The PDK used here is IHP SG13G2 with a modified .lib file: the timing, capacitance and power values were changed, while the .lef, .gds and wire RC files are unchanged. All results below are for the modified .lib, and differ from what the original PDK gives.

===== config.mk =====
export PLATFORM = ihp-sg13g2
export DESIGN_NAME = lcd_frame_sequencer
export DESIGN_NICKNAME = d
export VERILOG_FILES = /design/src/rtl/lcd_pkg.sv /design/src/rtl/lcd_frame_buffer.sv /design/src/rtl/lcd_frame_sequencer.sv
export SDC_FILE = /design/constraint.sdc
export NUM_CORES = 1
export LEC_CHECK = 0
export ABC_AREA = 1
export BUFFER_PORTS_ARGS = -buffer_cell sg13g2_buf_2
export CORE_UTILIZATION = 50
export CTS_BUF_LIST = sg13g2_buf_8
export CTS_CLUSTER_SIZE = 5
export DETAILED_ROUTE_END_ITERATION = 12
export LIB_FILES = /design/modified/sg13g2_stdcell_typ_1p20V_25C.lib
export MAX_ROUTING_LAYER = Metal4
export PLACE_DENSITY = 0.67
export SYNTH_ARGS = -nofsm -noshare
export SYNTH_HDL_FRONTEND = slang
export SYNTH_SLANG_ARGS = --single-unit

===== constraint.sdc =====
create_clock -name clk -period 11.3 [get_ports clk]
set_clock_uncertainty 0.1 [all_clocks]
set_input_delay 1.13 -clock clk [delete_from_list [all_inputs] [get_ports clk]]
set_output_delay 1.13 -clock clk [all_outputs]
set_load 0.05 [all_outputs]

===== src/rtl/lcd_pkg.sv =====
// Shared types and constants for the LCD frame sequencer: state encoding,
// DDRAM address commands and the frame step -> db word mapping.
package lcd_pkg;

    typedef enum logic [1:0] {
        ST_IDLE      = 2'd0,
        ST_ISSUE     = 2'd1,
        ST_WAIT_DONE = 2'd2,
        ST_REFRESH   = 2'd3
    } lcd_state_e;

    localparam logic [7:0] LINE1_ADDR_CMD = 8'h80;
    localparam logic [7:0] LINE2_ADDR_CMD = 8'hC0;
    localparam int         CHARS_PER_LINE = 16;
    localparam int         FRAME_STEPS    = 34;
    localparam logic [7:0] SPACE_CHAR     = 8'h20;
    localparam int         BUF_DEPTH      = 2 * CHARS_PER_LINE;
    localparam logic [5:0] LINE2_STEP     = 6'(CHARS_PER_LINE + 1);
    localparam logic [5:0] LAST_STEP      = 6'(FRAME_STEPS - 1);

    // Buffer index read at a given step; idx 0 and LINE2_STEP read a don't-care entry.
    function automatic logic [4:0] step_char_addr(input logic [5:0] idx);
        logic [5:0] a;
        if (idx <= LINE2_STEP) begin
            a = idx - 6'd1;
        end else begin
            a = idx - 6'd2;
        end
        return a[4:0];
    endfunction

    function automatic logic [9:0] step_word(input logic [5:0] idx, input logic [7:0] ch);
        logic [9:0] w;
        if (idx == 6'd0) begin
            w = {2'b00, LINE1_ADDR_CMD};
        end else if (idx == LINE2_STEP) begin
            w = {2'b00, LINE2_ADDR_CMD};
        end else begin
            w = {2'b10, ch};
        end
        return w;
    endfunction

endpackage


===== src/rtl/lcd_frame_buffer.sv =====
// 2x16 character frame buffer: synchronous write, combinational read,
// asynchronously reset to spaces.
module lcd_frame_buffer
    import lcd_pkg::*;
(
    input  logic       clk,
    input  logic       reset,
    input  logic       wr_en,
    input  logic [4:0] wr_addr,
    input  logic [7:0] wr_data,
    input  logic [4:0] rd_addr,
    output logic [7:0] rd_data
);

    logic [7:0] mem_r [BUF_DEPTH];

    // Character storage; writes accepted at any time.
    always_ff @(posedge clk or posedge reset) begin
        if (reset) begin
            for (int i = 0; i < BUF_DEPTH; i++) begin
                mem_r[i] <= SPACE_CHAR;
            end
        end else if (wr_en) begin
            mem_r[wr_addr] <= wr_data;
        end
    end

    assign rd_data = mem_r[rd_addr];

endmodule


===== src/rtl/lcd_frame_sequencer.sv =====
// Streams the 2x16 frame buffer to the LCD instruction FSM, one frame per refresh
// period. Define LCD_FRAME_DIRTY_EN to only resend a frame after a buffer write.
module lcd_frame_sequencer
    import lcd_pkg::*;
#(
    parameter int REFRESH_CYCLES = 50000000,
    parameter int CNT_W          = 26
) (
    input  logic       clk,
    input  logic       reset,
    input  logic       init_done,
    input  logic       wr_en,
    input  logic [4:0] wr_addr,
    input  logic [7:0] wr_data,
    input  logic       done,
    output logic [9:0] db,
    output logic       next_instruction,
    output logic       busy,
    output logic       frame_done
);

    localparam logic [CNT_W-1:0] REFRESH_LAST = CNT_W'(REFRESH_CYCLES - 1);

    lcd_state_e       state_r, state_n;
    logic [5:0]       idx_r, idx_n;
    logic [CNT_W-1:0] cnt_r, cnt_n;
    logic [9:0]       db_r, db_n;
    logic             ni_r, ni_n;
    logic             busy_r, busy_n;
    logic             fd_r, fd_n;
    logic [4:0]       rd_addr_s;
    logic [7:0]       rd_data_s;
    logic             start_ok_s;

    assign rd_addr_s = step_char_addr(idx_r);

    lcd_frame_buffer u_buf (
        .clk     (clk),
        .reset   (reset),
        .wr_en   (wr_en),
        .wr_addr (wr_addr),
        .wr_data (wr_data),
        .rd_addr (rd_addr_s),
        .rd_data (rd_data_s)
    );

`ifdef LCD_FRAME_DIRTY_EN
    logic dirty_r;

    // Dirty flag: starts set so the first frame after init always goes out.
    always_ff @(posedge clk or posedge reset) begin
        if (reset) begin
            dirty_r <= 1'b1;
        end else if (wr_en) begin
            dirty_r <= 1'b1;
        end else if (state_r == ST_ISSUE && idx_r == 6'd0) begin
            dirty_r <= 1'b0;
        end else begin
            dirty_r <= dirty_r;
        end
    end

    assign start_ok_s = dirty_r | wr_en;
`else
    assign start_ok_s = 1'b1;
`endif

    // State and output registers.
    always_ff @(posedge clk or posedge reset) begin
        if (reset) begin
            state_r <= ST_IDLE;
            idx_r   <= 6'd0;
            cnt_r   <= '0;
            db_r    <= 10'd0;
            ni_r    <= 1'b0;
            busy_r  <= 1'b0;
            fd_r    <= 1'b0;
        end else begin
            state_r <= state_n;
            idx_r   <= idx_n;
            cnt_r   <= cnt_n;
            db_r    <= db_n;
            ni_r    <= ni_n;
            busy_r  <= busy_n;
            fd_r    <= fd_n;
        end
    end

    // Next-state and next-output logic.
    always_comb begin
        state_n = state_r;
        idx_n   = idx_r;
        cnt_n   = cnt_r;
        db_n    = db_r;
        ni_n    = 1'b0;
        busy_n  = busy_r;
        fd_n    = 1'b0;
        case (state_r)
            ST_IDLE: begin
                if (init_done) begin
                    state_n = ST_ISSUE;
                    idx_n   = 6'd0;
                end else begin
                    state_n = ST_IDLE;
                end
            end
            ST_ISSUE: begin
                db_n    = step_word(idx_r, rd_data_s);
                ni_n    = 1'b1;
                busy_n  = 1'b1;
                state_n = ST_WAIT_DONE;
            end
            ST_WAIT_DONE: begin
                // A done coincident with our own strobe belongs to nothing we issued.
                if (done && !ni_r) begin
                    if (idx_r == LAST_STEP) begin
                        fd_n    = 1'b1;
                        busy_n  = 1'b0;
                        cnt_n   = '0;
                        state_n = ST_REFRESH;
                    end else begin
                        idx_n   = idx_r + 6'd1;
                        state_n = ST_ISSUE;
                    end
                end else begin
                    state_n = ST_WAIT_DONE;
                end
            end
            ST_REFRESH: begin
                if (cnt_r == REFRESH_LAST) begin
                    if (start_ok_s) begin
                        cnt_n   = '0;
                        idx_n   = 6'd0;
                        state_n = ST_ISSUE;
                    end else begin
                        cnt_n   = cnt_r;
                    end
                end else begin
                    cnt_n = cnt_r + CNT_W'(1);
                end
            end
            default: begin
                state_n = ST_IDLE;
                idx_n   = 6'd0;
                cnt_n   = '0;
            end
        endcase
    end

    assign db               = db_r;
    assign next_instruction = ni_r;
    assign busy             = busy_r;
    assign frame_done       = fd_r;

endmodule


===== ihp-sg13g2_excerpts/config.mk =====
# Excerpt of ihp-sg13g2/config.mk
# The design's config.mk overrides what is set with ?=.
export DONT_USE_CELLS += \
sg13g2_lgcp_1 \
sg13g2_sighold \
sg13g2_slgcp_1 \
sg13g2_dfrbp_2
export IO_PLACER_V ?= Metal2
export IO_PLACER_H ?= Metal3
export MIN_ROUTING_LAYER    ?= Metal2
export MAX_ROUTING_LAYER    ?= Metal5

===== ihp-sg13g2_excerpts/tech.lef =====
# Excerpt of ihp-sg13g2/lef/sg13g2_tech.lef
LAYER Metal1
  TYPE ROUTING ;
  DIRECTION HORIZONTAL ;
  PITCH 0.42 ;
  WIDTH 0.16 ;
END Metal1
LAYER Metal2
  TYPE ROUTING ;
  DIRECTION VERTICAL ;
  PITCH 0.48 ;
  WIDTH 0.20 ;
END Metal2
LAYER Metal3
  TYPE ROUTING ;
  DIRECTION HORIZONTAL ;
  PITCH 0.42 ;
  WIDTH 0.20 ;
END Metal3
LAYER Metal4
  TYPE ROUTING ;
  DIRECTION VERTICAL ;
  PITCH 0.48 ;
  WIDTH 0.20 ;
END Metal4
LAYER Metal5
  TYPE ROUTING ;
  DIRECTION HORIZONTAL ;
  PITCH 0.42 ;
  WIDTH 0.20 ;
END Metal5
# Excerpt of ihp-sg13g2/lef/sg13g2_stdcell.lef
SITE CoreSite
  CLASS CORE ;
  SIZE 0.48 BY 3.78 ;
END CoreSite

===== ihp-sg13g2_excerpts/setRC.tcl =====
# Excerpt of ihp-sg13g2/setRC.tcl
# Resistance in kohm and capacitance in pF, per um of wire. Final timing uses extracted values instead.
set_layer_rc -layer Metal2 -resistance 2.53519E-03 -capacitance 1.69121E-04
set_layer_rc -layer Metal3 -resistance 1.54329E-03 -capacitance 1.82832E-04
set_layer_rc -layer Metal4 -resistance 6.31424E-04 -capacitance 1.66454E-04
set_layer_rc -layer Metal5 -resistance 6.84051E-04 -capacitance 8.57431E-05
set_wire_rc -signal -resistance 2.07259E-03 -capacitance 1.73072E-04
set_wire_rc -clock -resistance 2.48603E-03 -capacitance 1.44812E-04

===== ihp-sg13g2_excerpts/modified/cells.lib =====
/* Modified .lib (not the original IHP SG13G2 values) */
/* Excerpt of the modified library that the flow read. Cells: for some kinds of gate, the type with
   the most instances after synthesis (run 1). It also covers part of the worst setup path after
   synthesis (run 1). Delay tables are given for some arcs of that path, cut to the rows and columns
   near its slews and loads. Further tables are examples, with their first few index points only.
   Everything else is left out. */
/* /design/modified/sg13g2_stdcell_typ_1p20V_25C.lib (modified) */
library (sg13g2_stdcell_typ_1p20V_25C) {
  delay_model : table_lookup;
  capacitive_load_unit (1,pf);
  leakage_power_unit : "1pW";
  time_unit : "1ns";
  voltage_unit : "1V";
  nom_voltage : 1.2;
  power_lut_template (POWER_7x7ds1) {
    variable_1 : input_transition_time;
    variable_2 : total_output_net_capacitance;
  }
  lu_table_template (TIMING_DELAY_7x7ds1) {
    variable_1 : input_net_transition;
    variable_2 : total_output_net_capacitance;
  }
  power_lut_template (passive_POWER_7x1ds1) {
    variable_1 : input_transition_time;
  }
  cell (sg13g2_a21oi_1) {
    area : 9.072;
    cell_leakage_power : 195.756;
    pin (Y) {
      direction : "output";
      function : "!((A1*A2)+B1)";
      timing () {
        related_pin : "A1";
        timing_sense : negative_unate;
        timing_type : combinational;
        cell_rise (TIMING_DELAY_7x7ds1) {
          index_1 ("0.0186, 0.0966");
          index_2 ("0.001, 0.0234");
          values ( \
            "0.0806855, 0.307369", \
            "0.124954, 0.363199" \
          );
        }
      }
    }
    pin (A1) {
      direction : "input";
      capacitance : 0.00271253;
    }
    pin (A2) {
      direction : "input";
      capacitance : 0.00274454;
    }
    pin (B1) {
      direction : "input";
      capacitance : 0.00259046;
    }
  }
  cell (sg13g2_and3_1) {
    area : 12.7008;
    cell_leakage_power : 284.524;
    pin (X) {
      direction : "output";
      function : "(A*B*C)";
      timing () {
        related_pin : "A";
        timing_sense : positive_unate;
        timing_type : combinational;
        cell_rise (TIMING_DELAY_7x7ds1) {
          index_1 ("0.0186, 0.0966");
          index_2 ("0.001, 0.0234, 0.039");
          values ( \
            "0.0970924, 0.178749, 0.226229", \
            "0.131436, 0.213643, 0.261435" \
          );
        }
      }
    }
    pin (A) {
      direction : "input";
      capacitance : 0.00228215;
    }
    pin (B) {
      direction : "input";
      capacitance : 0.00226297;
    }
    pin (C) {
      direction : "input";
      capacitance : 0.00227023;
    }
  }
  cell (sg13g2_buf_1) {
    area : 7.2576;
    cell_leakage_power : 254.832;
    pin (X) {
      direction : "output";
      function : "A";
      timing () {
        related_pin : "A";
        timing_sense : positive_unate;
        timing_type : combinational;
        cell_fall (TIMING_DELAY_7x7ds1) {
          index_1 ("0.0186, 0.0966, 0.174");
          index_2 ("0.001, 0.0234, 0.039");
          values ( \
            "0.0658729, 0.134864, 0.178468", \
            "0.106852, 0.17767, 0.221356", \
            "0.131776, 0.20433, 0.248152" \
          );
        }
      }
    }
    pin (A) {
      direction : "input";
      capacitance : 0.00196915;
    }
  }
  cell (sg13g2_dfrbpq_1) {
    area : 48.9888;
    cell_leakage_power : 801.51;
    pin (Q) {
      direction : "output";
      function : "IQ";
      timing () {
        related_pin : "CLK";
        timing_sense : non_unate;
        timing_type : rising_edge;
        cell_rise (TIMING_DELAY_7x7ds1) {
          index_1 ("0.0186, 0.0966");
          index_2 ("0.001, 0.0234, 0.039");
          values ( \
            "0.221963, 0.31461, 0.376118", \
            "0.275314, 0.368777, 0.43045" \
          );
        }
      }
    }
    pin (CLK) {
      direction : "input";
      capacitance : 0.00268659;
      internal_power () {
        rise_power (passive_POWER_7x1ds1) {
          index_1 ("0.0186, 0.0966, 0.174");
          values ( \
            "0.0216517, 0.0208946, 0.0209463" \
          );
        }
      }
    }
    pin (D) {
      direction : "input";
      capacitance : 0.00137703;
    }
    pin (RESET_B) {
      direction : "input";
      capacitance : 0.00493406;
    }
    ff (IQ,IQN) {
      clear : "RESET_B'";
      clocked_on : "CLK";
      next_state : "D";
    }
  }
  cell (sg13g2_inv_1) {
    area : 5.4432;
    cell_leakage_power : 93.8748;
    pin (Y) {
      direction : "output";
      function : "!(A)";
      timing () {
        related_pin : "A";
        timing_sense : negative_unate;
        timing_type : combinational;
        cell_rise (TIMING_DELAY_7x7ds1) {
          index_1 ("0.0186, 0.0966");
          index_2 ("0.001, 0.0234, 0.039");
          values ( \
            "0.0361939, 0.149419, 0.225521", \
            "0.0701068, 0.224187, 0.303322" \
          );
        }
      }
    }
    pin (A) {
      direction : "input";
      capacitance : 0.00309685;
    }
  }
  cell (sg13g2_mux2_1) {
    area : 18.144;
    cell_leakage_power : 327.631;
    pin (X) {
      direction : "output";
      function : "(!S*A0)+(S*A1)";
      timing () {
        related_pin : "A0";
        timing_sense : positive_unate;
        timing_type : combinational;
        cell_rise (TIMING_DELAY_7x7ds1) {
          index_1 ("0.0186, 0.0966");
          index_2 ("0.001, 0.0234, 0.039");
          values ( \
            "0.0847611, 0.160528, 0.208152", \
            "0.122863, 0.198986, 0.246714" \
          );
        }
      }
    }
    pin (A0) {
      direction : "input";
      capacitance : 0.00214102;
    }
    pin (A1) {
      direction : "input";
      capacitance : 0.00222115;
    }
    pin (S) {
      direction : "input";
      capacitance : 0.00388874;
    }
  }
  cell (sg13g2_nand2_1) {
    area : 7.2576;
    cell_leakage_power : 177.928;
    pin (Y) {
      direction : "output";
      function : "!(A*B)";
      timing () {
        related_pin : "A";
        timing_sense : negative_unate;
        timing_type : combinational;
        cell_fall (TIMING_DELAY_7x7ds1) {
          index_1 ("0.174, 0.3294");
          index_2 ("0.001, 0.0234");
          values ( \
            "0.0611686, 0.187114", \
            "0.0775006, 0.239154" \
          );
        }
      }
      internal_power () {
        related_pin : "B";
        rise_power (POWER_7x7ds1) {
          index_1 ("0.0186, 0.0966, 0.174");
          index_2 ("0.001, 0.0234");
          values ( \
            "0.00216751, 0.00233145", \
            "0.001998, 0.00218019", \
            "0.00212727, 0.00211166" \
          );
        }
      }
    }
    pin (A) {
      direction : "input";
      capacitance : 0.00210673;
    }
    pin (B) {
      direction : "input";
      capacitance : 0.00217403;
    }
  }
  cell (sg13g2_nor3_1) {
    area : 9.072;
    cell_leakage_power : 158.79;
    pin (Y) {
      direction : "output";
      function : "!(A+B+C)";
      timing () {
        related_pin : "A";
        timing_sense : negative_unate;
        timing_type : combinational;
        cell_rise (TIMING_DELAY_7x7ds1) {
          index_1 ("0.0186, 0.0966");
          index_2 ("0.001, 0.0234, 0.039");
          values ( \
            "0.134342, 0.482303, 0.721248", \
            "0.179095, 0.530222, 0.769916" \
          );
        }
      }
    }
    pin (A) {
      direction : "input";
      capacitance : 0.00328197;
    }
    pin (B) {
      direction : "input";
      capacitance : 0.00329426;
    }
    pin (C) {
      direction : "input";
      capacitance : 0.00315965;
    }
  }
  cell (sg13g2_o21ai_1) {
    area : 9.072;
    cell_leakage_power : 273.542;
    pin (Y) {
      direction : "output";
      function : "!((A1+A2)*B1)";
      timing () {
        related_pin : "A2";
        timing_sense : negative_unate;
        timing_type : combinational;
        cell_rise (TIMING_DELAY_7x7ds1) {
          index_1 ("0.0186, 0.0966, 0.174, 0.3294");
          index_2 ("0.001, 0.0234");
          values ( \
            "0.103516, 0.382964", \
            "0.155578, 0.446026", \
            "0.192119, 0.507627", \
            "0.244837, 0.622141" \
          );
        }
      }
      internal_power () {
        related_pin : "B1";
        rise_power (POWER_7x7ds1) {
          index_1 ("0.0186, 0.0966");
          index_2 ("0.001, 0.0234");
          values ( \
            "0.00288265, 0.00375682", \
            "0.0026216, 0.00335506" \
          );
        }
      }
    }
    pin (A1) {
      direction : "input";
      capacitance : 0.00360756;
    }
    pin (A2) {
      direction : "input";
      capacitance : 0.00357444;
    }
    pin (B1) {
      direction : "input";
      capacitance : 0.0034343;
    }
  }
  cell (sg13g2_tielo) {
    area : 7.2576;
    cell_leakage_power : 69.9961;
    pin (L_LO) {
      direction : "output";
      function : "0";
    }
  }
  cell (sg13g2_xnor2_1) {
    area : 14.5152;
    cell_leakage_power : 317.47;
    pin (Y) {
      direction : "output";
      function : "!(A^B)";
      timing () {
        related_pin : "A";
        timing_sense : non_unate;
        timing_type : combinational;
        cell_rise (TIMING_DELAY_7x7ds1) {
          index_1 ("0.0186, 0.0966, 0.174");
          index_2 ("0.001, 0.0234");
          values ( \
            "0.0968251, 0.331819", \
            "0.145849, 0.389078", \
            "0.176304, 0.438533" \
          );
        }
      }
    }
    pin (A) {
      direction : "input";
      capacitance : 0.0053407;
    }
    pin (B) {
      direction : "input";
      capacitance : 0.00483389;
    }
  }
}

(results with the modified .lib)
Yosys cells after proc, flatten, opt, wreduce, memory -nomap -nowiden. Index checks and enable logic that the tools add are counted.

Bits in registers: 303. Input bits: 18. Output and inout bits: 13. Logic and storage cells: 101.

$add $sub $neg: 4. Order comparisons: 4. Equal/unequal tests: 11. Muxes and demuxes: 30. Bitwise logic cells: 2. Reduce and logical (&&, ||, !) cells: 11.

Operators with widths (count): $bwmux W256 (1); $mux W26 (3); $pmux W26 S2 (1); $bmux W8 S5 (1); $demux W8 S5 (1); $add A26 B1 Y26 const B (1); $eq A26 B26 Y1 const B (1); $mux W6 (4); $mux W8 (3); $mux W10 (2); $pmux W6 S3 (1); $ge A6 B6 Y1 const B (2); $not A5 Y6 (2); $ne A2 B2 Y1 const B (5); $pmux W2 S4 (1); $mux W1 (7); $add A6 B1 Y6 const B (1); $eq A6 B5 Y1 const B (1); $eq A6 B6 Y1 const B (1); $le A6 B5 Y1 const B (1); $logic_not A6 Y1 (1); $lt A6 B1 Y1 const B (1); $mux W2 (3); $reduce_and A3 Y1 (2); 12 further kinds (15).

Logic depth before layout (Yosys ltp). Gate-level depths: netlist (run 1).

Word-level depth: 8. Gate-level depth with buffers: 22. Mapped depth without buffers: 19.

Hierarchy. A second synthesis (run 1) with hierarchy kept.

Cells, all modules: 1785. Area, all modules: 28582.2 sq um.

By module, submodules not included: lcd_frame_buffer (times used 1, cells an instance 1440, area each 23988.2 sq um, seq. area each 12541.1 sq um); lcd_frame_sequencer (times used 1, cells an instance 345, area each 4594.0 sq um, seq. area each 2253.5 sq um).

Worst setup path before layout (run 1). OpenSTA, ideal clock, no wires.

Path kind: input-to-reg. Start point: input port wr_addr[2]. End point: register u_buf.mem_r[32] (netlist name). Library setup time: 0.211 ns. Arrival: 2.073 ns. Data required time: 10.989 ns. Path slack: 8.916 ns. Stages: 6. Path buffers: 3. Path through: buf_1 > nor3_1 > nand2_1 > buf_1 > buf_1 > o21ai_1.

Longest elaborated chain between the ends: 6. Elaborated cells on any way between the ends: 7. Those cells by class: order compare (2); mux (3); bitwise (1); reduce/logical (1).

Ends and longest elaborated chain: start, declared (line lcd_frame_sequencer.sv:13) `input logic [4:0] wr_addr,`; $not A5 Y6 (implied by the code) (*) (line lcd_frame_buffer.sv:24) `mem_r[wr_addr] <= wr_data;`; $ge A6 B6 Y1 (implied by the code) / $lt A6 B1 Y1 (equally long branches) (line lcd_frame_buffer.sv:24); $logic_and A1 B1 Y1 (implied by the code) (line lcd_frame_buffer.sv:24); $mux W8 (implied by the code) (line lcd_frame_buffer.sv:24); $demux W8 S5 (*) (line lcd_frame_buffer.sv:24); $bwmux W256 (*) (line lcd_frame_buffer.sv:24); end signal, assigned by index (line lcd_frame_buffer.sv:24); end, declared (line lcd_frame_buffer.sv:15) `logic [7:0] mem_r [BUF_DEPTH];`.

Every way passes the cells marked *; elsewhere a longest branch is shown, timed or not. A chain may end at the register's enable or synchronous reset.

Use of the excerpt's cells after synthesis (run 1).
Cells by type: nand2_1 (count 542, total area 3933.6 sq um); dfrbpq_1 (count 302, total area 14794.6 sq um); o21ai_1 (count 280, total area 2540.2 sq um); buf_1 (count 109, total area 791.1 sq um); inv_1 (count 82, total area 446.3 sq um); a21oi_1 (count 4, total area 36.3 sq um); nor3_1 (count 4, total area 36.3 sq um); mux2_1 (count 3, total area 54.4 sq um); xnor2_1 (count 3, total area 43.5 sq um); and3_1 (count 3, total area 38.1 sq um); tielo (count 1, total area 7.3 sq um); other types (17) (count 503, total area 4809.9 sq um); all cells (count 1836, total area 27531.7 sq um).

Worst setup path after synthesis (run 1), arc by arc. OpenSTA, ideal clock, no wires.

Path kind: input-to-reg. Input arrival: 1.1300 ns.

Arc by arc: buf_1 (pins A to X, transitions fall to fall, input transition 0.0000 ns, load 0.0147 pF, arc delay 0.0981 ns); nor3_1 (pins A to Y, transitions fall to rise, input transition 0.0676 ns, load 0.0086 pF, arc delay 0.2804 ns); nand2_1 (pins A to Y, transitions rise to fall, input transition 0.2615 ns, load 0.0019 pF, arc delay 0.0765 ns); buf_1 (pins A to X, transitions fall to fall, input transition 0.0585 ns, load 0.0144 pF, arc delay 0.1287 ns); buf_1 (pins A to X, transitions fall to fall, input transition 0.0678 ns, load 0.0312 pF, arc delay 0.1835 ns); o21ai_1 (pins A2 to Y, transitions fall to rise, input transition 0.1290 ns, load 0.0014 pF, arc delay 0.1758 ns).

Arrival: 2.0730 ns. Data required time: 10.9890 ns. Path slack: 8.9160 ns.

(results with the modified .lib)
==> results.md, run 1 <==
- Tap Count: 0
- Syn Inst Count: 1,836
- Post-route DRC: 0
- R2R Path Start: idx_r[2]
- Initial antenna violation count: 0
- DR iter-0 viols: 777
- WHS: 276 ps
- Die area: 72,700 µm²
- Prevailing post-synth register cell: dfrbpq_1
- Commonest cells in the netlist: nand2_1, dfrbpq_1, o21ai_1
- Vias per inst: 6.41
- Placed cell area: 28,100 µm²
- Setup TNS: 0 ps
- Fin crit share: 31.2%
- Top Layer Used: Metal4
- Reg2Reg Setup Slack: 8040 ps
- Placed cell count: 1,941
- FF+latch count, synth: 302
- Cell leakage power: 2.27 µW
- Critical path type: primary input to asynchronous set/reset pin
- Synth unique cells: 28
- Worst hold path class: flop to flop
- DP Wirelength: 40,500 µm
- Placer Congestion: 0.569
- H-tree lvl count: 4
- WL Metal3: 24,200 µm
- GRT Residual Overflow: 0
- Worst EP arrival: 3560 ps
- Slowest stage delay, CP: 320 ps
- Tightest Pin Transition: 673 ps
- Tot GR Track Use: 13.5%
- Top cell type's share of synthesized area: 53.7%
- PD cells: 171 nW/µm²
- Reg clk slew, reported paths: 30 ps
- DR WL/cell: 27.1 µm
- Ant. Diodes: 0
- Pre-antenna DRT Iters: 6
- Total number of vias: 12,966
- Syn-to-layout area delta: 8.98%
- Slew Limit Fails: 0
- FP Rows: 61
- Wire length on Metal2: 28,300 µm
- Final wirelength: 54,800 µm
- WP data required: 11,330 ps
- HP Start: db[1]
- Failing checks: max-fanout violations
- Post-CTS Resized: 0
- CTS tree: built
- RR Endpoint: db[7]
- Post-Syn Nets: 1,854
- Max-fanout violation count: 1
- CP endpoint kind: asynchronous set/reset pin
- WL Metal4: 2200 µm
- Number of global-route vias before repair: 12,986
- Slowest-stage cell, CP: buf_1
- Fmax: 0.284 GHz
- Status: finished with violations
- Ys Warns: 1
- RSZ-0062 raised after global routing: false
- Core Area: 54,000 µm²
- Seq/Total Area, Yosys: 53.7%
- Cell repeated most along the worst path: buf_1
- Die height: 270 µm
- Final hold violation count: 0
- CTS Hold Bufs: 0
- Clock latency on the worst-skew pair: 410 ps
- Fin crit period: 3520 ps
- Fin cells: 2,023
- Area contributors post-synth: dfrbpq_1, nand2_1, o21ai_1
- Clock sink count: 302
- First-pass GRT wire length: 85,600 µm
- Max FO, Critical Path: 8
- Mapped cell area: 27,500 µm²
- Critical path cell sequence: buf_2 > inv_1 > buf_1 > buf_1 > buf_1 > buf_1 > buf_1 > buf_1 > buf_1 > buf_1
- Clock root buffer: buf_8
- Worst R2R Path Depth: 22
- Antenna-violating nets left: 0
- MaxCap Viol Count: 0
- Chip width: 270 µm
- Most common cell in the netlist: nand2_1
- Fraction of layout cells with a size suffix above 1: 6.77%
- CTS max path bufs: 3
- Post-CTS setup buffers: 0
- CTS Buf Count: 78
- Crit start category: primary input
- Nets: 2,039
- Worst VDD drop: 12,800 µV
- Hold endpoint: db[1]
- Synth area leader: dfrbpq_1
- IO Port Bufs: 29
- Slew headroom: 73.2%
- Hold Crit Depth: 2
- Syn Area/Cell: 15.0 µm²
- Fin area: 30,000 µm²
- Final Setup Violations: 0
- Starting density of the core: 51.0%
- Largest net degree at the start of global routing: 17
- Ports: 31
==> metal layers <==
metal / GRT usage, % / vias up
Metal2: 23.9 / 6053
Metal5: - / -
Metal1: - / 6600
Metal4: 0.313 / 0
Metal3: 15.8 / 313
==> cell families after synthesis <==
family	synth area share, %
AOI/OAI and AO/OA	9.44
muxes	0.198
other	0.0264
xor gates and xnor gates	0.158
buffers and inverters	7.23
DFF	53.7
and+or+nand+nor	29.2
==> per-stage QoR <==
step | setup slack (ps) | utilization [%] | power [µW]
after floorplan | 526 | - | 4090
after global placement | 7460 | 52.0 | 4170
after detailed placement | 7340 | 52.0 | 4190
after CTS | 7770 | 55.5 | 5120
after global routing | 7590 | 55.5 | 5270
final | 7780 | 55.5 | 5120
==> state kept, by name, summed over array words and instances (netlist names) <==
name              count
idx_r                 6
next_instruction      1
state_r               2
u_buf.mem_r         256
busy                  1
cnt_r                26
db                    9
frame_done            1
==> final cells by class <==
type                            count  area, µm²
Fill cell                        3031      24000
Sequential cell                   302      14800
Multi-Input combinational cell   1279      10700
Clock buffer                       82       1930
Timing Repair Buffer              258       1930
Inverter                          101        602
Tie cell                            1       7.26
==> layout by cell type, fill, tap and decap left out <==
master,Yosys,layout
nand2_1,542,542
dfrbpq_1,302,302
o21ai_1,280,280
nand3_1,276,276
buf_1,109,229
nand2b_1,131,131
inv_1,82,82
buf_8,11,82
buf_2,26,29
nand4_1,17,17
inv_2,16,16
nand2_2,5,5
a21oi_1,4,4
nand3b_1,4,4
nor3_1,4,4
and3_1,3,3
xnor2_1,3,3
mux2_1,3,3
nor2_1,2,2
inv_4,2,2
a22oi_1,1,1
nor3_2,1,1
inv_8,1,1
and2_1,1,1
a21o_1,1,1
nor2_2,1,1
tielo,1,1
==> where the power goes <==
part,switching [µW],total [µW],internal (µW)
sequential,67.1,3440,3370
combinational,415,725,309
clock,297,955,656
total,780,5120,4340
==> how the worst max path moves through the flow <==
stage,from,to,slack (ps),cells after the start
final,reset,u_buf.mem_r[106],7780,10
after global routing,reset,u_buf.mem_r[106],7590,10
after CTS,reset,u_buf.mem_r[77],7770,10
after detailed placement,reset,u_buf.mem_r[72],7340,10
after global placement,reset,u_buf.mem_r[72],7460,10
after floorplan,reset,busy,530,1
==> critical path: cells and delay by family <==
| family | cells | cell delay [ps] |
|---|---|---|
| buf+inv | 10 | 2430 |
Note: power is estimated with default switching activity, not from simulation.
==> run 2, diff against run 1 <==
Clock period 11.3 ns to 3.15 ns, I/O delays scaled along.
(results with the modified .lib)
==> results.md, run 2 (synthesized netlist as in run 1, its figures left out) <==
- Status: finished with violations
- Failing checks: max-fanout violations
- IO Port Bufs: 29 (unchanged)
- Chip width: 270 µm (unchanged)
- Slowest-stage cell, CP: dfrbpq_1
- Syn-to-layout area delta: 9.23%
- Fin crit share: 86.5%
- Commonest cells after routing, fill and taps aside: nand2_1, dfrbpq_1, o21ai_1
- WHS: 75.2 ps (-201 ps)
- WP data required: 3280 ps (-8050 ps)
- MaxCap Viol Count: 0 (unchanged)
- Setup TNS: 0 ps (unchanged)
- Ports: 31 (unchanged)
- RSZ-0062 raised after global routing: false
- Max FO, Critical Path: 8 (unchanged)
- Initial antenna violation count: 0 (unchanged)
- Cell depth of the worst setup path: 20 (+10)
- DR iter-0 viols: 789 (+1.5%)
- Tap Count: 0 (unchanged)
- Reg clk slew, reported paths: 30 ps (about the same)
- Post-route DRC: 0 (unchanged)
- Core Area: 54,000 µm² (unchanged)
- Max-fanout violation count: 1 (unchanged)
- Slew Limit Fails: 0 (unchanged)
- Final hold violation count: 0 (unchanged)
- Antenna-violating nets left: 0 (unchanged)
- Slowest stage delay, CP: 440 ps (+120 ps)
- CTS tree: built
- Final Setup Violations: 0 (unchanged)
- Tightest Pin Transition: 611 ps (-62.1 ps)
- Clock latency on the worst-skew pair: 410 ps (about the same)
- Vias per inst: 6.51 (+1.6%)
- CTS max path bufs: 3 (unchanged)
- Nets: 2,045 (+0.29%)
- Pwr Total: 18,400 µW (+260%)
- Worst EP arrival: 2860 ps (-700 ps)
- Top reg by flops: u_buf.mem_r
- Number of global-route vias before repair: 13,179 (+1.5%)
- Starting density of the core: 51.0% (unchanged)
- Final wirelength: 55,800 µm (+1.9%)
- Post-CTS setup buffers: 0 (unchanged)
- WP buf/inv: 6 (-4)
- Max reg flops: 256 (unchanged)
- PD cells: 612 nW/µm² (+260%)
- Worst R2R Path Depth: 20 (-9.1%)
- Metal2 GRT Util: 24.8% (+0.90 points)
- Worst VDD drop: 13,300 µV (+4.0%)
- Ant. Diodes: 0 (unchanged)
- Placer Congestion: 0.580 (+2.0%)
- Routing usage on Metal4: 0.378% (+0.065 points)
- CTS Buf Count: 78 (unchanged)
- Reg2Reg Setup Slack: 420 ps (-7620 ps)
- H-tree lvl count: 4 (unchanged)
- First-pass GRT wire length: 86,900 µm (+1.4%)
- Die height: 270 µm (unchanged)
- DP Wirelength: 41,800 µm (+3.4%)
- Critical path type: flop to flop
- CTS Hold Bufs: 0 (unchanged)
- Fin crit period: 2730 ps
- Largest net degree at the start of global routing: 17 (unchanged)
- GRT Residual Overflow: 0 (unchanged)
- Gr busiest metal: Metal2
- Most common cell after layout, fill and taps aside: nand2_1
- Delay-heaviest family, CP: simple AND/OR/NAND/NOR gates
- Die area: 72,700 µm² (unchanged)
- Cell leakage power: 2.28 µW (+0.31%)
- Critical path cell sequence: inv_8 > nand3_1 > nand2_1 > nand2_1 > inv_2 > nand2_1 > nand2_2 > inv_1 > nand2_1 > nand2_1 > buf_1 > buf_1 > buf_1 > nand2b_1 > nand3_1 > nand3_1 > nand3_1 > nand3_1 > nand3_1 > nand2_1
- DR WL/cell: 27.5 µm (+1.6%)
- Hold Crit Depth: 3 (+1)
- Tot GR Track Use: 13.8% (+0.29 points)
- Worst hold path class: primary input to flop
- CP endpoint kind: flop
- Pre-antenna DRT Iters: 5 (-1)
- Metal3 Use GR: 15.8% (-0.019 points)
- Slew headroom: 75.6% (+2.5 points)
- Post-CTS Resized: 0 (unchanged)
- Fraction of layout cells with a size suffix above 1: 7.39% (+0.62 points)
- Crit start category: flop
- Clock sink count: 302 (unchanged)
- Total number of vias: 13,214 (+1.9%)
- FP Rows: 61 (unchanged)
- Clock root buffer: buf_8
- Fmax: 0.367 GHz
## run 2: cell count changes in the layout (fill, tap and decap cells not counted)
cell	before	now
buf_1	229	223
buf_2	29	41
inv_1	82	81
inv_4	2	3
## run 2: tightest hold or removal path, delay by kind of cell
| kind | cells | cell delay, ps |
|---|---|---|
| AND/OR/NAND/NOR | 2 | 130 |
| buffers and inverters | 1 | 70 |
## run 2: final cells by class
class,instances,area [µm²]
clock buffer,82,1930
fill,2981,23900
inverter,101,608
multi-input combinational,1279,10700
sequential,302,14800
tie,1,7.26
timing repair buffer,264,1990
## run 2: power by group
group | internal [µW] | switching (µW)
registers | 12100 | 256
clock network | 2350 | 1060
logic | 1120 | 1490
## run 2: per-stage QoR
step                      utilization, %  cells  area (µm²)  worst slack [ps]
after global placement              52.1   1947       28100               534
after global routing                55.7   2029       30100              96.9
final                               55.7   2029       30100               425
after CTS                           55.7   2029       30100               445
after detailed placement            52.1   1947       28100               494
after floorplan                        -   1836       27500              60.4
## run 2: path summary, 6_finish.rpt
| check | start | endpoint |
|---|---|---|
| worst max-delay path | idx_r[2] | db[0] |
| worst min-delay path | done | frame_done |
| worst max register to register | idx_r[2] | db[0] |
| worst min register to register | cnt_r[22] | cnt_r[22] |
| max in group asynchronous | reset | u_buf.mem_r[111] |
| min in group asynchronous | reset | u_buf.mem_r[48] |
## run 2: per-layer routing
| layer | wire length (µm) | part of all wire, % |
|---|---|---|
| Metal5 | 0 | 0 |
| Metal4 | 2570 | 4.6 |
| Metal3 | 24400 | 44 |
| Metal2 | 28800 | 52 |
==> run 3, diff against run 2 <==
Settings changed: CORE_ASPECT_RATIO from default to 1.1.
(results with the modified .lib)
==> results.md, run 3 (synthesized netlist as in run 1, its figures left out) <==
- Fin crit share: 83.5% (-3.1 points)
- Die area: 72,700 µm² (about the same)
- Crit start category: flop
- Pwr Total: 18,400 µW (about the same)
- MaxCap Viol Count: 0 (unchanged)
- Max FO, Critical Path: 8 (unchanged)
- Max-fanout violation count: 1 (unchanged)
- IO Port Bufs: 29 (unchanged)
- Starting density of the core: 51.0% (about the same)
- Sw frac: 15.4% (+0.092 points)
- Flop pwr share: 67.2% (about the same)
- CTS Hold Bufs: 0 (unchanged)
- Clock network fraction of total power: 18.7% (about the same)
- DP Wirelength: 42,900 µm (+2.6%)
- Clock latency on the worst-skew pair: 410 ps (about the same)
- DR iter-0 viols: 788 (-0.13%)
- WL Metal4: 1960 µm (-24%)
- H-tree lvl count: 4 (unchanged)
- Post-CTS setup buffers: 0 (unchanged)
- WP data required: 3290 ps (about the same)
- Status: finished with violations
- Dpl ws: 542 ps (+48.0 ps)
- WP buf/inv: 5 (-1)
- PD cells: 613 nW/µm² (+0.16%)
- CTS max path bufs: 3 (unchanged)
- Tightest Pin Transition: 662 ps (+50.9 ps)
- WL Metal3: 25,300 µm (+3.7%)
- Setup TNS: 0 ps (unchanged)
- DR WL/cell: 28.1 µm (+2.2%)
- Failing checks: max-fanout violations
- FP Rows: 64 (+4.9%)
- Tap Count: 0 (unchanged)
- Placer Congestion: 0.598 (+3.1%)
- Fin area: 30,000 µm² (about the same)
- Slew Limit Fails: 0 (unchanged)
- Worst VDD drop: 17,000 µV (+28%)
- CTS Buf Count: 78 (unchanged)
- Worst setup margin: 521 ps (+96.2 ps)
- Top reg by flops: u_buf.mem_r
- Clock root buffer: buf_8
- Vias per inst: 6.52 (about the same)
- Post-CTS Resized: 0 (unchanged)
- Initial antenna violation count: 0 (unchanged)
- Cell leakage power: 2.28 µW (-0.24%)
- Wire length on Metal2: 29,600 µm (+3.0%)
- Reg clk slew, reported paths: 30 ps (about the same)
- Tot GR Track Use: 14.0% (+0.22 points)
- Fmax: 0.380 GHz (+3.7%)
- Worst hold path class: primary input to flop
- First-pass GRT wire length: 89,200 µm (+2.7%)
- Final wirelength: 56,900 µm (+2.0%)
- Chip width: 259 µm (-4.0%)
- Antenna-violating nets left: 0 (unchanged)
- Commonest cells after routing, fill and taps aside: nand2_1, dfrbpq_1, o21ai_1
- Nets: 2,042 (-0.15%)
- Placed cell area: 28,100 µm² (about the same)
- Worst EP arrival: 2770 ps (-90 ps)
- Fin crit period: 2630 ps (-96.2 ps)
- Post-route DRC: 0 (unchanged)
- Critical path type: flop to flop
- Number of global-route vias before repair: 13,334 (+1.2%)
- Slowest-stage cell, CP: dfrbpq_1
- Clock sink count: 302 (unchanged)
- Max reg flops: 256 (unchanged)
- Critical path cell sequence: inv_8 > nand3_1 > nand2_1 > nand2_1 > inv_2 > nand2_1 > nand2_1 > inv_2 > buf_1 > buf_1 > nand2_1 > nand3_1 > nand3_1 > nand3_1 > nand2_1 > nand2_1 > nand3_1 > nand2_1
- NetSw: 2830 µW (+0.68%)
- Final hold violation count: 0 (unchanged)
- Pre-antenna DRT Iters: 5 (unchanged)
- Largest net degree at the start of global routing: 17 (unchanged)
- Cell repeated most along the worst path: nand2_1
- Fraction of layout cells with a size suffix above 1: 7.31% (-0.088 points)
- GRT Residual Overflow: 0 (unchanged)
- CTS tree: built
- Slew headroom: 73.6% (-2.0 points)
- Slowest stage delay, CP: 440 ps (about the same)
- Syn-to-layout area delta: 9.14% (about the same)
- Final Setup Violations: 0 (unchanged)
- Int Pwr: 15,600 µW (about the same)
- CP endpoint kind: flop
- RSZ-0062 raised after global routing: false
- Ports: 31 (unchanged)
- Most common cell after layout, fill and taps aside: nand2_1
- Part of the power in combinational logic: 14.2% (about the same)
- Delay-heaviest family, CP: simple AND/OR/NAND/NOR gates
- Ant. Diodes: 0 (unchanged)
- Total number of vias: 13,201 (-0.098%)
- Die height: 281 µm (+4.2%)
- Core Area: 54,000 µm² (about the same)
[run 3: path summary, 6_finish.rpt]
path | from | end | slack [ps] | depth (start not counted)
max | idx_r[2] | db[1] | 520 | 18
min | wr_data[5] | u_buf.mem_r[213] | 110 | 2
max reg2reg | idx_r[2] | db[1] | 520 | 18
min reg2reg | cnt_r[22] | cnt_r[22] | 280 | 2
max in group asynchronous | reset | u_buf.mem_r[147] | 1690 | 6
min in group asynchronous | reset | u_buf.mem_r[19] | 360 | 3
[run 3: layer usage]
metal	GRT usage (%)	share of wire, %	vias to the layer above
Metal1	-	-	6617
Metal2	25.0	52	6262
Metal3	16.5	44	322
Metal4	0.0693	3.4	0
Metal5	-	0	-
[run 3: power groups by stage]
stage          Clock (µW)  Sequential (µW)  Combinational (µW)
2_1_floorplan           0            12500                1920
3_3_place_gp            0            12500                2520
3_5_place_dp            0            12500                2570
4_1_cts              3450            12400                2580
5_1_grt              3610            12400                2900
6_report             3440            12400                2610
[run 3: worst register-to-register path: stages, from the launching register on]
cell	delay (ps)
dfrbpq_1	440
inv_8	110
nand3_1	80
nand2_1	70
nand2_1	70
inv_2	70
nand2_1	50
nand2_1	200
inv_2	190
buf_1	260
buf_1	250
nand2_1	70
nand3_1	50
nand3_1	100
nand3_1	80
nand2_1	70
nand2_1	50
nand3_1	110
nand2_1	50
[run 3: area by class of cell]
cell class | instances | area, µm²
fillers | 3022 | 23900
flip-flops and latches | 302 | 14800
multi-input cells | 1279 | 10700
repair buffers | 261 | 1970
clock buffers | 82 | 1930
inverters | 101 | 608
tie cells | 1 | 7.26
[run 3: stage by stage]
step / util [%] / std cells / hold WS (ps)
3_3_place_gp: 52.1 / 1944 / 266
3_5_place_dp: 52.1 / 1944 / 273
6_report: 55.6 / 2026 / 105
2_1_floorplan: - / 1836 / 248
5_1_grt: 55.6 / 2026 / 90.0
4_1_cts: 55.6 / 2026 / 77.1
